[src/rtl/mod_counter_ctrl.sv]
// mod_counter_ctrl: run-control sequencer around a programmable modulo counter.
//
// Takes a modulus and a wrap budget over a valid/ready config port. It then
// runs the count from 0 to mod-1, pauses and resumes it, and stops it. It
// reports each wrap and the end of the wrap budget.
//
// Ports:
//   clk        rising-edge clock
//   reset      asynchronous active-low reset
//   cfg_valid  config request; cfg_ready accepts it (IDLE/DONE only)
//   cfg_mod    requested modulus, legal 2..MAX_MOD (else cfg_err pulse)
//   cfg_wraps  wraps before DONE, 0 = run forever
//   start      begin counting from IDLE/DONE
//   pause      level, holds the count in RUN/PAUSE
//   stop       abort to IDLE from any state
//   count      current count, 0..mod-1
//   tc         one-cycle pulse on the edge that wraps the count to 0
//   wrap_cnt   wraps completed since the last start
//   busy       RUN or PAUSE
//   done       DONE
//   cfg_err    one-cycle pulse for an accepted config with an illegal modulus
//
// state | meaning
// IDLE  | stopped, count 0, config accepted
// RUN   | counting on every edge
// PAUSE | count and wrap_cnt held while pause is high
// DONE  | wrap budget reached, count 0, config accepted
module mod_counter_ctrl #(
  parameter int WIDTH   = 4,
  parameter int MAX_MOD = 10,
  parameter int WRAP_W  = 8
) (
  input  logic              clk,
  input  logic              reset,
  input  logic              cfg_valid,
  output logic              cfg_ready,
  input  logic [WIDTH-1:0]  cfg_mod,
  input  logic [WRAP_W-1:0] cfg_wraps,
  input  logic              start,
  input  logic              pause,
  input  logic              stop,
  output logic [WIDTH-1:0]  count,
  output logic              tc,
  output logic [WRAP_W-1:0] wrap_cnt,
  output logic              busy,
  output logic              done,
  output logic              cfg_err
);

  localparam logic [WIDTH-1:0] MAX_MOD_W = WIDTH'(MAX_MOD);
  localparam logic [WIDTH-1:0] MIN_MOD_W = WIDTH'(2);

  typedef enum logic [1:0] {
    IDLE  = 2'd0,
    RUN   = 2'd1,
    PAUSE = 2'd2,
    DONE  = 2'd3
  } state_t;

  state_t            state_q, state_d;
  logic [WIDTH-1:0]  mod_q, mod_d;
  logic [WRAP_W-1:0] wraps_q, wraps_d;
  logic [WIDTH-1:0]  count_q, count_d;
  logic [WRAP_W-1:0] wrap_cnt_q, wrap_cnt_d;
  logic              tc_q, tc_d;
  logic              cfg_err_q, cfg_err_d;

  logic              cfg_fire;
  logic              cfg_legal;
  logic [WRAP_W-1:0] wrap_inc;

  assign cfg_ready = (state_q == IDLE) || (state_q == DONE);
  assign busy      = (state_q == RUN) || (state_q == PAUSE);
  assign done      = (state_q == DONE);
  assign count     = count_q;
  assign tc        = tc_q;
  assign wrap_cnt  = wrap_cnt_q;
  assign cfg_err   = cfg_err_q;

  assign cfg_fire  = cfg_valid && cfg_ready;
  assign cfg_legal = (cfg_mod >= MIN_MOD_W) && (cfg_mod <= MAX_MOD_W);
  assign wrap_inc  = wrap_cnt_q + WRAP_W'(1);

  always_comb begin
    state_d    = state_q;
    mod_d      = mod_q;
    wraps_d    = wraps_q;
    count_d    = count_q;
    wrap_cnt_d = wrap_cnt_q;
    tc_d       = 1'b0;
    cfg_err_d  = 1'b0;

    // Config lands on the same edge as a start, so the run that starts uses it.
    if (cfg_fire) begin
      if (cfg_legal) begin
        mod_d   = cfg_mod;
        wraps_d = cfg_wraps;
      end else begin
        cfg_err_d = 1'b1;
      end
    end

    if (stop) begin
      state_d    = IDLE;
      count_d    = '0;
      wrap_cnt_d = '0;
    end else begin
      unique case (state_q)
        IDLE, DONE: begin
          if (start) begin
            state_d    = RUN;
            count_d    = '0;
            wrap_cnt_d = '0;
          end
        end
        RUN: begin
          if (pause) begin
            state_d = PAUSE;
          end else if (count_q == mod_q - WIDTH'(1)) begin
            count_d    = '0;
            tc_d       = 1'b1;
            wrap_cnt_d = wrap_inc;
            if ((wraps_q != '0) && (wrap_inc == wraps_q)) begin
              state_d = DONE;
            end
          end else begin
            count_d = count_q + WIDTH'(1);
          end
        end
        PAUSE: begin
          if (!pause) begin
            state_d = RUN;
          end
        end
        default: state_d = IDLE;
      endcase
    end
  end

  always_ff @(posedge clk or negedge reset) begin
    if (!reset) begin
      state_q    <= IDLE;
      mod_q      <= MAX_MOD_W;
      wraps_q    <= '0;
      count_q    <= '0;
      wrap_cnt_q <= '0;
      tc_q       <= 1'b0;
      cfg_err_q  <= 1'b0;
    end else begin
      state_q    <= state_d;
      mod_q      <= mod_d;
      wraps_q    <= wraps_d;
      count_q    <= count_d;
      wrap_cnt_q <= wrap_cnt_d;
      tc_q       <= tc_d;
      cfg_err_q  <= cfg_err_d;
    end
  end

endmodule

[config.mk]
export PLATFORM = ihp-sg13g2
export DESIGN_NAME = mod_counter_ctrl
export DESIGN_NICKNAME = d
export VERILOG_FILES = /design/src/rtl/mod_counter_ctrl.sv
export SDC_FILE = /design/constraint.sdc
export NUM_CORES = 1
export LEC_CHECK = 0
export BUFFER_PORTS_ARGS = -buffer_cell sg13g2_buf_2
export CAP_MARGIN = 10
export CORE_MARGIN = 22
export CORE_UTILIZATION = 51
export CTS_CLUSTER_DIAMETER = 150
export DETAILED_ROUTE_END_ITERATION = 7
export PLACE_DENSITY = 0.87
export SLEW_MARGIN = 10
export SYNTH_ARGS = -nofsm -noshare
export SYNTH_HDL_FRONTEND = slang
export SYNTH_SLANG_ARGS = --single-unit
[constraint.sdc]
create_clock -name clk -period 1 [get_ports clk]
set_input_delay 0.2 -clock clk [delete_from_list [all_inputs] [get_ports clk]]
set_output_delay 0.2 -clock clk [all_outputs]
set_load 0.02 [all_outputs]
# Word level (Yosys, flattened, before mapping)
# Index checks and enable logic that the tools add are counted.
# totals
input_bits,18
ram_bits,0
romBits,0
regBits,28
out_inout_bits,17
wordCells,59
latch_bits,0
memories,0
# op_classes
bitwise,0
reduce_logical,13
add_sub_neg,3
n_shift,0
n_eq_ne,11
n_lt_le_gt_ge,2
div_mod_pow,0
multipliers,0
n_mux,23
# op_table
cell,count
$mux W8,4
$mux W4,4
$pmux W8 S2,1
$mux W2,6
$ne A3 B3 Y1 const B,3
$add A8 B1 Y8 const B,1
$eq A8 B8 Y1,1
$ne A4 B3 Y1 const B,2
$pmux W4 S2,1
$reduce_and A4 Y1,2
$reduce_bool A8 Y1,1
$mux W1,6
$pmux W2 S3,1
$add A4 B1 Y4 const B,1
$eq A2 B2 Y1 const B,2
$eq A4 B4 Y1,1
$ge A4 B2 Y1 const B,1
$le A4 B4 Y1 const B,1
$sub A4 B1 Y4 const B,1
$logic_and A1 B1 Y1,3
$ne A3 B2 Y1 const B,1
$reduce_and A3 Y1,1
$reduce_bool A3 Y1,1
$eq A2 B1 Y1 const B,1
4 further kinds,5

# Depth between registers and ports, before layout
# Gate-level depths: netlist of run 1.
# logic_depth
depth_word,8
depth_mapped,8
depth_no_buf,5

# Least setup slack after synthesis of run 1
# OpenSTA, ideal clock, no wires.
# synth_path
path_type,register -> register
from,"reg count_q[3], in the netlist count[3]"
to,"reg wrap_cnt_q[1], in the netlist wrap_cnt[1]"
slack_ns,-0.176
t_required_ns,0.884
path_buffers,1
setup_ns,0.116
arrival_ns,1.059
synth_period_minus_slack_ns,1.176
stages_incl_launch_ff,7
cell_sequence,dfrbpq_1 > xnor2_1 > mux2_1 > a21o_2 > buf_8 > a221oi_1 > or3_1
# synth_via
elab_chain_len,3
# synth_lines
item,line,source
"start, declared",63,"logic [WIDTH-1:0] count_q, count_d;"
"start signal, assigned",153,count_q <= count_d;
$eq A4 B4 Y1,119,end else if (count_q == mod_q - WIDTH'(1)) begin
$ne A3 B2 Y1 (no source line),--,
$reduce_and A4 Y1 (no source line),--,
"end signal, assigned",154,wrap_cnt_q <= wrap_cnt_d;
"end, declared",64,"logic [WRAP_W-1:0] wrap_cnt_q, wrap_cnt_d;"
# Every way passes these cells.
# A chain may end at the register's enable or synchronous reset.

# Worst setup path in the final report of run 1
# layout_path
from,reg mod_q[1]
to,"reg wrap_cnt_q[7], in the netlist wrap_cnt[7]"
# layout_via
elab_chain_len,4
# layout_lines
item,line,source
"start, declared",61,"logic [WIDTH-1:0] mod_q, mod_d;"
"start signal, assigned",151,mod_q <= mod_d;
$sub A4 B1 Y4,119,
$eq A4 B4 Y1,119,
$ne A3 B2 Y1 (no source line),--,
$reduce_and A4 Y1 (no source line),--,
# Every way passes these cells.

==> results of run 1 <==
-- cell families after synthesis --
logic type	synth area share, %
xor+xnor	7.27
compound gates	11.4
buf+inv	5.96
mux	8.01
flops	42.9
simple gates	24.5
-- area by class of cell --
type                            count  area [um^2]  share of cell area (%)
Sequential cell                    28         1390                    32.3
Multi-Input combinational cell    133         1690                    39.3
Inverter                           10         59.9                    1.39
Clock buffer                        8         94.3                    2.19
Timing Repair Buffer              112         1070                    24.9
-- sequential cells by signal (all words and copies together), names as in the netlist --
register and cells:
cfg_err 1, wrap_cnt 8, wraps_q 8, state_q 2
mod_q 4, tc 1, count 4
-- synth_stat cells --
master | instances | area share (%)
dfrbpq_1 | 28 | 43
mux2_1 | 13 | 7.4
xnor2_1 | 13 | 5.9
inv_1 | 10 | 1.7
or3_1 | 9 | 3.6
nor2_1 | 8 | 1.8
a21oi_1 | 7 | 2.0
nor4_1 | 7 | 2.4
o21ai_1 | 7 | 2.0
a221oi_1 | 6 | 2.7
nand2_1 | 6 | 1.4
nand4_1 | 5 | 1.7
a21o_1 | 4 | 1.6
a21oi_2 | 4 | 1.8
buf_8 | 4 | 3.0
nand2b_1 | 4 | 1.1
nand3_1 | 4 | 1.1
nand3b_1 | 4 | 1.6
nor2b_1 | 4 | 1.1
and4_1 | 3 | 1.4
and4_2 | 3 | 1.5
buf_2 | 3 | 0.85
nor2_2 | 3 | 1.0
nor3_1 | 3 | 0.85
xor2_1 | 3 | 1.4
a21o_2 | 2 | 0.91
and3_1 | 2 | 0.80
nand2_2 | 2 | 0.68
or4_1 | 2 | 0.91
a22oi_1 | 1 | 0.34
and2_1 | 1 | 0.28
buf_4 | 1 | 0.45
mux2_2 | 1 | 0.62
nor3_2 | 1 | 0.51
nor4_2 | 1 | 0.68
-- what timing repair did --
item / in CTS / in global routing
endpoints found under the setup margin: 28 / 29
gates resized for setup: 18 / 17
cloned: 0 / 0
pin swaps: 19 / 17
setup buffers: 8 / 5
-- stage by stage --
step | setup WS, ns | cells
after floorplan | -0.120 | 179
after global placement | -0.137 | 270
after detailed placement | -0.180 | 270
after CTS | -0.163 | 286
after global routing | -0.254 | 291
final | -0.190 | 291
-- worst paths after layout --
kind                                           endpoint  depth (start not counted)
worst max-delay path            wrap_cnt[7]$_DFFE_PN0P_                          7
worst min-delay path               mod_q[3]$_DFFE_PN1P_                          2
max in group asynchronous       wrap_cnt[7]$_DFFE_PN0P_                          2
worst min register to register   wraps_q[6]$_DFFE_PN0P_                          2
worst max register to register  wrap_cnt[7]$_DFFE_PN0P_                          7
min in group asynchronous       wrap_cnt[2]$_DFFE_PN0P_                          1
-- power groups by stage --
stage	logic [mW]	registers, mW	clock network (mW)
floorplan	0.534	1.83	0
global placement	0.768	1.83	0
detailed placement	0.793	1.83	0
CTS	0.887	1.82	0.463
global route	1.07	1.83	0.510
finish	0.987	1.82	0.450
-- critical path, cell delays in order, from the launching register on --
cell and delay (ns):
dfrbpq_2 0.19, xnor2_1 0.09, mux2_2 0.21, buf_1 0.08
nor3_2 0.16, buf_1 0.12, nand4_1 0.13, nand3b_1 0.07
-- cells in the final DEF, fill, tap and decap left out, types with 5 or more instances in the layout --
cell / n
o21ai_1: 7
nor2_2: 5
xnor2_1: 13
buf_8: 10
nor4_1: 5
inv_1: 9
or3_1: 8
nor2_1: 6
a21oi_2: 6
mux2_1: 13
a221oi_1: 6
buf_1: 61
nand4_1: 5
buf_4: 8
buf_2: 41
a21oi_1: 5
dfrbpq_1: 18
dfrbpq_2: 10
nand2_1: 6
-- metal layers --
metal | part of all wire [%] | GRT usage, % | up-vias | routed length, um
Metal5 | 0.38 | 0 | - | 26
Metal3 | 42 | 8.99 | 77 | 2870
Metal2 | 53 | 15.6 | 751 | 3630
Metal1 | - | - | 899 | -
Metal4 | 5.3 | 0.122 | 5 | 365
==> metrics.md, run 1 <==
| Metric | Value |
|---|---|
| Tapcell count | `0` |
| RSZ-0062 raised after global routing | `yes` |
| Total Routing Usage GR | `~6%` |
| Share of cells above drive strength 1 | `between 30% and 40%` |
| Crit path launch | `mod_q[1]$_DFFE_PN1P_` |
| Cell Area, Synth | `3200 um^2` |
| Worst EP arrival | `roughly 1.3 ns` |
| Worst-path clk slew | `0.05 ns` |
| Final hold vios | `0` |
| HPWL after DPL | `5.11 mm` |
| Final period util | `119%` |
| Cts bufs inserted | `5` |
| CTS root buf | `buf_4` |
| Die Y | `around 120 um` |
| Crit end category | `register` |
| Routed Antenna Nets | `0` |
| Leak Pwr | `~130 nW` |
| Max clock buf depth | `2` |
| Combinational fraction of design power | `30.3%` |
| Worst-case clock skew | `roughly 0.0079 ns` |
| GP Congestion | `about 0.52` |
| Total chip power | `between 3 and 4 mW` |
| Post-route cell area | `4310 um^2` |
| Setup WS post-layout | `-0.190 ns` |
| Vias in the first global route | `about 1700` |
| CP Max Fanout | `5` |
| Status | `finished, violations left` |
| Area Growth Syn to Fin | `34.8%` |
| Distinct cells, synth | `35` |
| Worst-Skew Late Latency | `approximately 0.2 ns` |
| Fill cells | `280` |
| Startpoint types | `register` |
| Sequential share of the synthesized area | `42.9%` |
| R2r setup slk | `-0.19 ns` |
| TritonCTS clock tree | `done` |
| Ant diodes | `0` |
| Fin Setup TNS | `-2.60 ns` |
| Die Area | `around 15000 um^2` |
| Core Box Area | `between 5000 and 6000 um^2` |
| Slew margin rel. | `between 90% and 100%` |
| DR iter-0 viols | `148` |
| Register bit total from synthesis | `28` |
| Reg-to-Reg Start | `mod_q[1]$_DFFE_PN1P_` |
| Min-delay worst type | `in -> reg` |
| Largest net degree at the start of global routing | `9` |
| Routed WL | `approximately 6.9 mm` |
| Global route overflow | `0` |
| Die width | `roughly 120 um` |
| Cell Area, Placed | `roughly 4000 um^2` |
| Post-CTS Hold Buffers | `0` |
| Max Slew Vio Count | `0` |
| Clock sink total | `28` |
| Vias after detailed routing | `1732` |
| WL/cell | `roughly 24 um` |
| Syn_nets | `between 150 and 200` |
| H-tree depth | `2` |
| First-pass DRT Iterations | `4` |
| # rows | `20` |
| Final core occ | `roughly 72%` |
| # port buffers | `34` |
| Sequential Power Share | `a little under three fifths` |
| WS Path Type | `reg -> reg` |
| First-pass GRT wire length | `about 10 mm` |
| Max-cap violations | `0` |
| CP required | `between 1 and 1.5 ns` |
| P_sw | `0.779 mW` |
| Crit path time final | `1.19 ns` |
| NumNets Final | `slightly above 300` |
| Routed vias/inst | `approximately 6.0` |
| Initial antenna violation count | `0` |
| Synthesized area per cell | `approximately 18 um^2` |
| Net Sw Frac | `approximately a quarter` |
| Worst VDD drop | `approximately 6.6 mV` |
| Warnings from Yosys | `1` |
| Syn Inst Count | `179` |
| Internal power | `approximately 2.5 mW` |
| Hold_sp | `cfg_mod[3]` |
| Power per cell area | `between 700 and 800 nW/um^2` |
| Max-fanout violation count | `0` |
| Failing checks | `negative setup slack` |
| Highest clock rate | `840 MHz` |
| Clk pwr share | `between 10% and 20%` |
| # setup viols final | `25` |
| Initial Util | `53.7%` |
| Slew @ Worst Pin | `0.226 ns` |
| DRC violations left | `0` |
| I/O pin total | `35` |
| Hold slack | `0.148 ns` |
No activity file was read; power rests on OpenSTA's default activity.
==> run 2: changes to the inputs <==
--- a/config.mk
+++ b/config.mk
@@ -12,6 +12,7 @@
 export CTS_CLUSTER_DIAMETER = 150
 export DETAILED_ROUTE_END_ITERATION = 7
 export PLACE_DENSITY = 0.87
+export RECOVER_POWER = 50
 export SLEW_MARGIN = 10
 export SYNTH_ARGS = -nofsm -noshare
 export SYNTH_HDL_FRONTEND = slang
==> run 2 against run 1 <==
Against the previous run: largest cell class unchanged; power is essentially flat; sequential share of layout area barely moved; sequential power about the same; design area is essentially flat; via count grew 0.46%; flip-flop and latch count is the same; clock power about the same; the run still ends with negative setup slack unresolved; first-iteration DRC count did not move; setup slack got worse by 0.00065 ns; register-to-register slack about the same.
==> metrics.md, run 2 (synthesis gave the netlist of run 1 again) <==
| Metric | Value |
|---|---|
| WL/cell | `23.7 um (+0.13%)` |
| Crit end category | `register` |
| Status | `finished, violations left` |
| Highest clock rate | `840 MHz (about the same)` |
| Max Slew Vio Count | `0 (unchanged)` |
| Hold_sp | `cfg_mod[3]` |
| Max clock buf depth | `2 (unchanged)` |
| GP Congestion | `0.523 (unchanged)` |
| Total Routing Usage GR | `5.96% (unchanged)` |
| Commonest non-fill, non-tap cell in the layout | `buf_1` |
| Crit path max-delay cell type | `mux2_2` |
| Crit path launch | `mod_q[1]$_DFFE_PN1P_` |
| Routed vias/inst | `5.98 (+0.46%)` |
| Sequential Power Share | `55.9% (about the same)` |
| Worst-case clock skew | `0.00786 ns (-0.0000210 ns)` |
| Final hold vios | `0 (unchanged)` |
| Vias after detailed routing | `1740 (+0.46%)` |
| DP Worst Slack | `-0.180 ns (unchanged)` |
| CTS root buf | `buf_4` |
| Ant diodes | `0 (unchanged)` |
| Slew @ Worst Pin | `0.226 ns (+0.0000167 ns)` |
| WL Metal3 | `2.86 mm (-0.49%)` |
| First-pass DRT Iterations | `4 (unchanged)` |
| Combinational fraction of design power | `30.3% (about the same)` |
| I/O pin total | `35 (unchanged)` |
| Max-fanout violation count | `0 (unchanged)` |
| Worst VDD drop | `6.55 mV (about the same)` |
| Die Y | `123 um (unchanged)` |
| Cts bufs inserted | `5 (unchanged)` |
| Internal power | `2.48 mW (about the same)` |
| TritonCTS clock tree | `done` |
| WS Path Type | `reg -> reg` |
| Largest net degree at the start of global routing | `9 (unchanged)` |
| Vias in the first global route | `1699 (unchanged)` |
| NumNets Final | `308 (unchanged)` |
| P_sw | `0.779 mW (about the same)` |
| Cell count along the critical path | `7 (unchanged)` |
| CP required | `1.07 ns (about the same)` |
| Most used cell, CP | `buf_1` |
| Initial antenna violation count | `0 (unchanged)` |
| DR iter-0 viols | `148 (unchanged)` |
| Leak Pwr | `133 nW (about the same)` |
| Critical path cell sequence | `xnor2_1, mux2_2, buf_1, nor3_2, buf_1, nand4_1, nand3b_1` |
| Startpoint types | `register` |
| # port buffers | `34 (unchanged)` |
| CP Max Fanout | `5 (unchanged)` |
| Clock sink total | `28 (unchanged)` |
| WP buf/inv | `2 (unchanged)` |
| CP peak stage delay | `0.21 ns (about the same)` |
| First-pass GRT wire length | `10.4 mm (unchanged)` |
| Reg-to-Reg Start | `mod_q[1]$_DFFE_PN1P_` |
| Setup WS post-layout | `-0.191 ns (-0.000649 ns)` |
| Worst EP arrival | `1.27 ns (about the same)` |
| Die Area | `15200 um^2 (unchanged)` |
| Failing checks | `negative setup slack` |
| HPWL after DPL | `5.11 mm (unchanged)` |
| Area Growth Syn to Fin | `34.8% (about the same)` |
| Net Sw Frac | `23.9% (about the same)` |
| Fin Setup TNS | `-2.59 ns (+0.00839 ns)` |
| Most frequent cells in the layout | `buf_1 (62), buf_2 (40), dfrbpq_1 (18)` |
| DRC violations left | `0 (unchanged)` |
| Tapcell count | `0 (unchanged)` |
| Global route overflow | `0 (unchanged)` |
| # rows | `20 (unchanged)` |
| WL Metal2 | `3.64 mm (+0.28%)` |
| Hold Crit Depth | `2 (unchanged)` |
| H-tree depth | `2 (unchanged)` |
| R2r endpoint | `wrap_cnt[7]$_DFFE_PN0P_` |
| Crit path time final | `1.19 ns (+0.000649 ns)` |
| Core Box Area | `5950 um^2 (unchanged)` |
| Highest routed layer | `Metal5` |
| Critical Path Sink | `wrap_cnt[7]$_DFFE_PN0P_` |
| Routed Antenna Nets | `0 (unchanged)` |
| Clk pwr share | `13.8% (about the same)` |
| Final period util | `119% (about the same)` |
| Metal4 Wirelength | `352 um (-3.6%)` |
| R2r setup slk | `-0.19 ns (about the same)` |
| Worst-path clk slew | `0.05 ns (about the same)` |
| Power per cell area | `756 nW/um^2 (about the same)` |
| Total chip power | `3.26 mW (about the same)` |
| Logic depth of the worst register-to-register path | `7 (unchanged)` |
| Max-cap violations | `0 (unchanged)` |
| RSZ-0062 raised after global routing | `yes` |
| Min-delay worst type | `in -> reg` |
| Initial Util | `53.7% (unchanged)` |
| Share of cells above drive strength 1 | `33.3% (-0.34 points)` |
| # setup viols final | `25 (unchanged)` |
| Die width | `123 um (unchanged)` |
| Worst-Skew Late Latency | `0.20 ns (about the same)` |
| CP delay by family, top | `simple AND/OR/NAND/NOR gates` |
| Routed WL | `6.91 mm (+0.13%)` |
| Slew margin rel. | `91.0% (about the same)` |
==> run 2: changes by cell type in the layout (fill, tap and decap cells not counted) <==
| cell | change |
|---|---|
| buf_1 | +1 |
| buf_2 | -1 |
==> run 2: worst min-delay path by stage <==
stage,endpoint,slack [ns]
after floorplan,state_q[0]$_DFFE_PN0P_,0.26
after global placement,wraps_q[6]$_DFFE_PN0P_,0.32
after detailed placement,wraps_q[0]$_DFFE_PN0P_,0.32
after CTS,mod_q[3]$_DFFE_PN1P_,0.14
after global routing,mod_q[3]$_DFFE_PN1P_,0.13
final,mod_q[3]$_DFFE_PN1P_,0.15
==> run 2: per-layer routing <==
layer   GRT usage, %  vias to the layer above
Metal3          8.99                       79
Metal4         0.122                        9
Metal2          15.6                      753
Metal1             -                      899
Metal5             0                        -
==> run 2: stage by stage <==
| step | hold WS, ns | cell area (um^2) | util (%) | cells |
|---|---|---|---|---|
| 3_5_place_dp | 0.322 | 3900 | 65.5 | 270 |
| 3_3_place_gp | 0.321 | 3900 | 65.5 | 270 |
| 5_1_grt | 0.134 | 4310 | 72.3 | 291 |
| 2_1_floorplan | 0.256 | 3230 | - | 179 |
| 6_report | 0.148 | 4310 | 72.3 | 291 |
| 4_1_cts | 0.137 | 4150 | 69.8 | 286 |
==> run 2: repair_timing <==
item,CTS,global route
endpoints found under the hold margin,0,0
pin swaps,19,17
hold buffers,0,0
setup endpoints to repair,28,29
setup buffers,8,5
gates resized for setup,18,17
==> run 2: worst register-to-register path, delay by kind of cell, from the launching register on <==
kind / cells / stage delay (ns)
xor+xnor: 1 / 0.09
simple gates: 3 / 0.36
buf+inv: 2 / 0.20
flops: 1 / 0.19
mux: 1 / 0.21
==> run 2: power groups by stage <==
stage	Clock, mW	Combinational [mW]	Sequential [mW]
final	0.450	0.987	1.82
after CTS	0.463	0.887	1.82
after global routing	0.510	1.07	1.83
after floorplan	0	0.534	1.83
after global placement	0	0.768	1.83
after detailed placement	0	0.793	1.83
==> run 2: cell type report <==
type,instances,area (um^2)
flip-flops and latches,28,1390
repair buffers,112,1070
clock buffers,8,94.3
multi-input cells,133,1690
inverters,10,59.9
fillers,281,1650
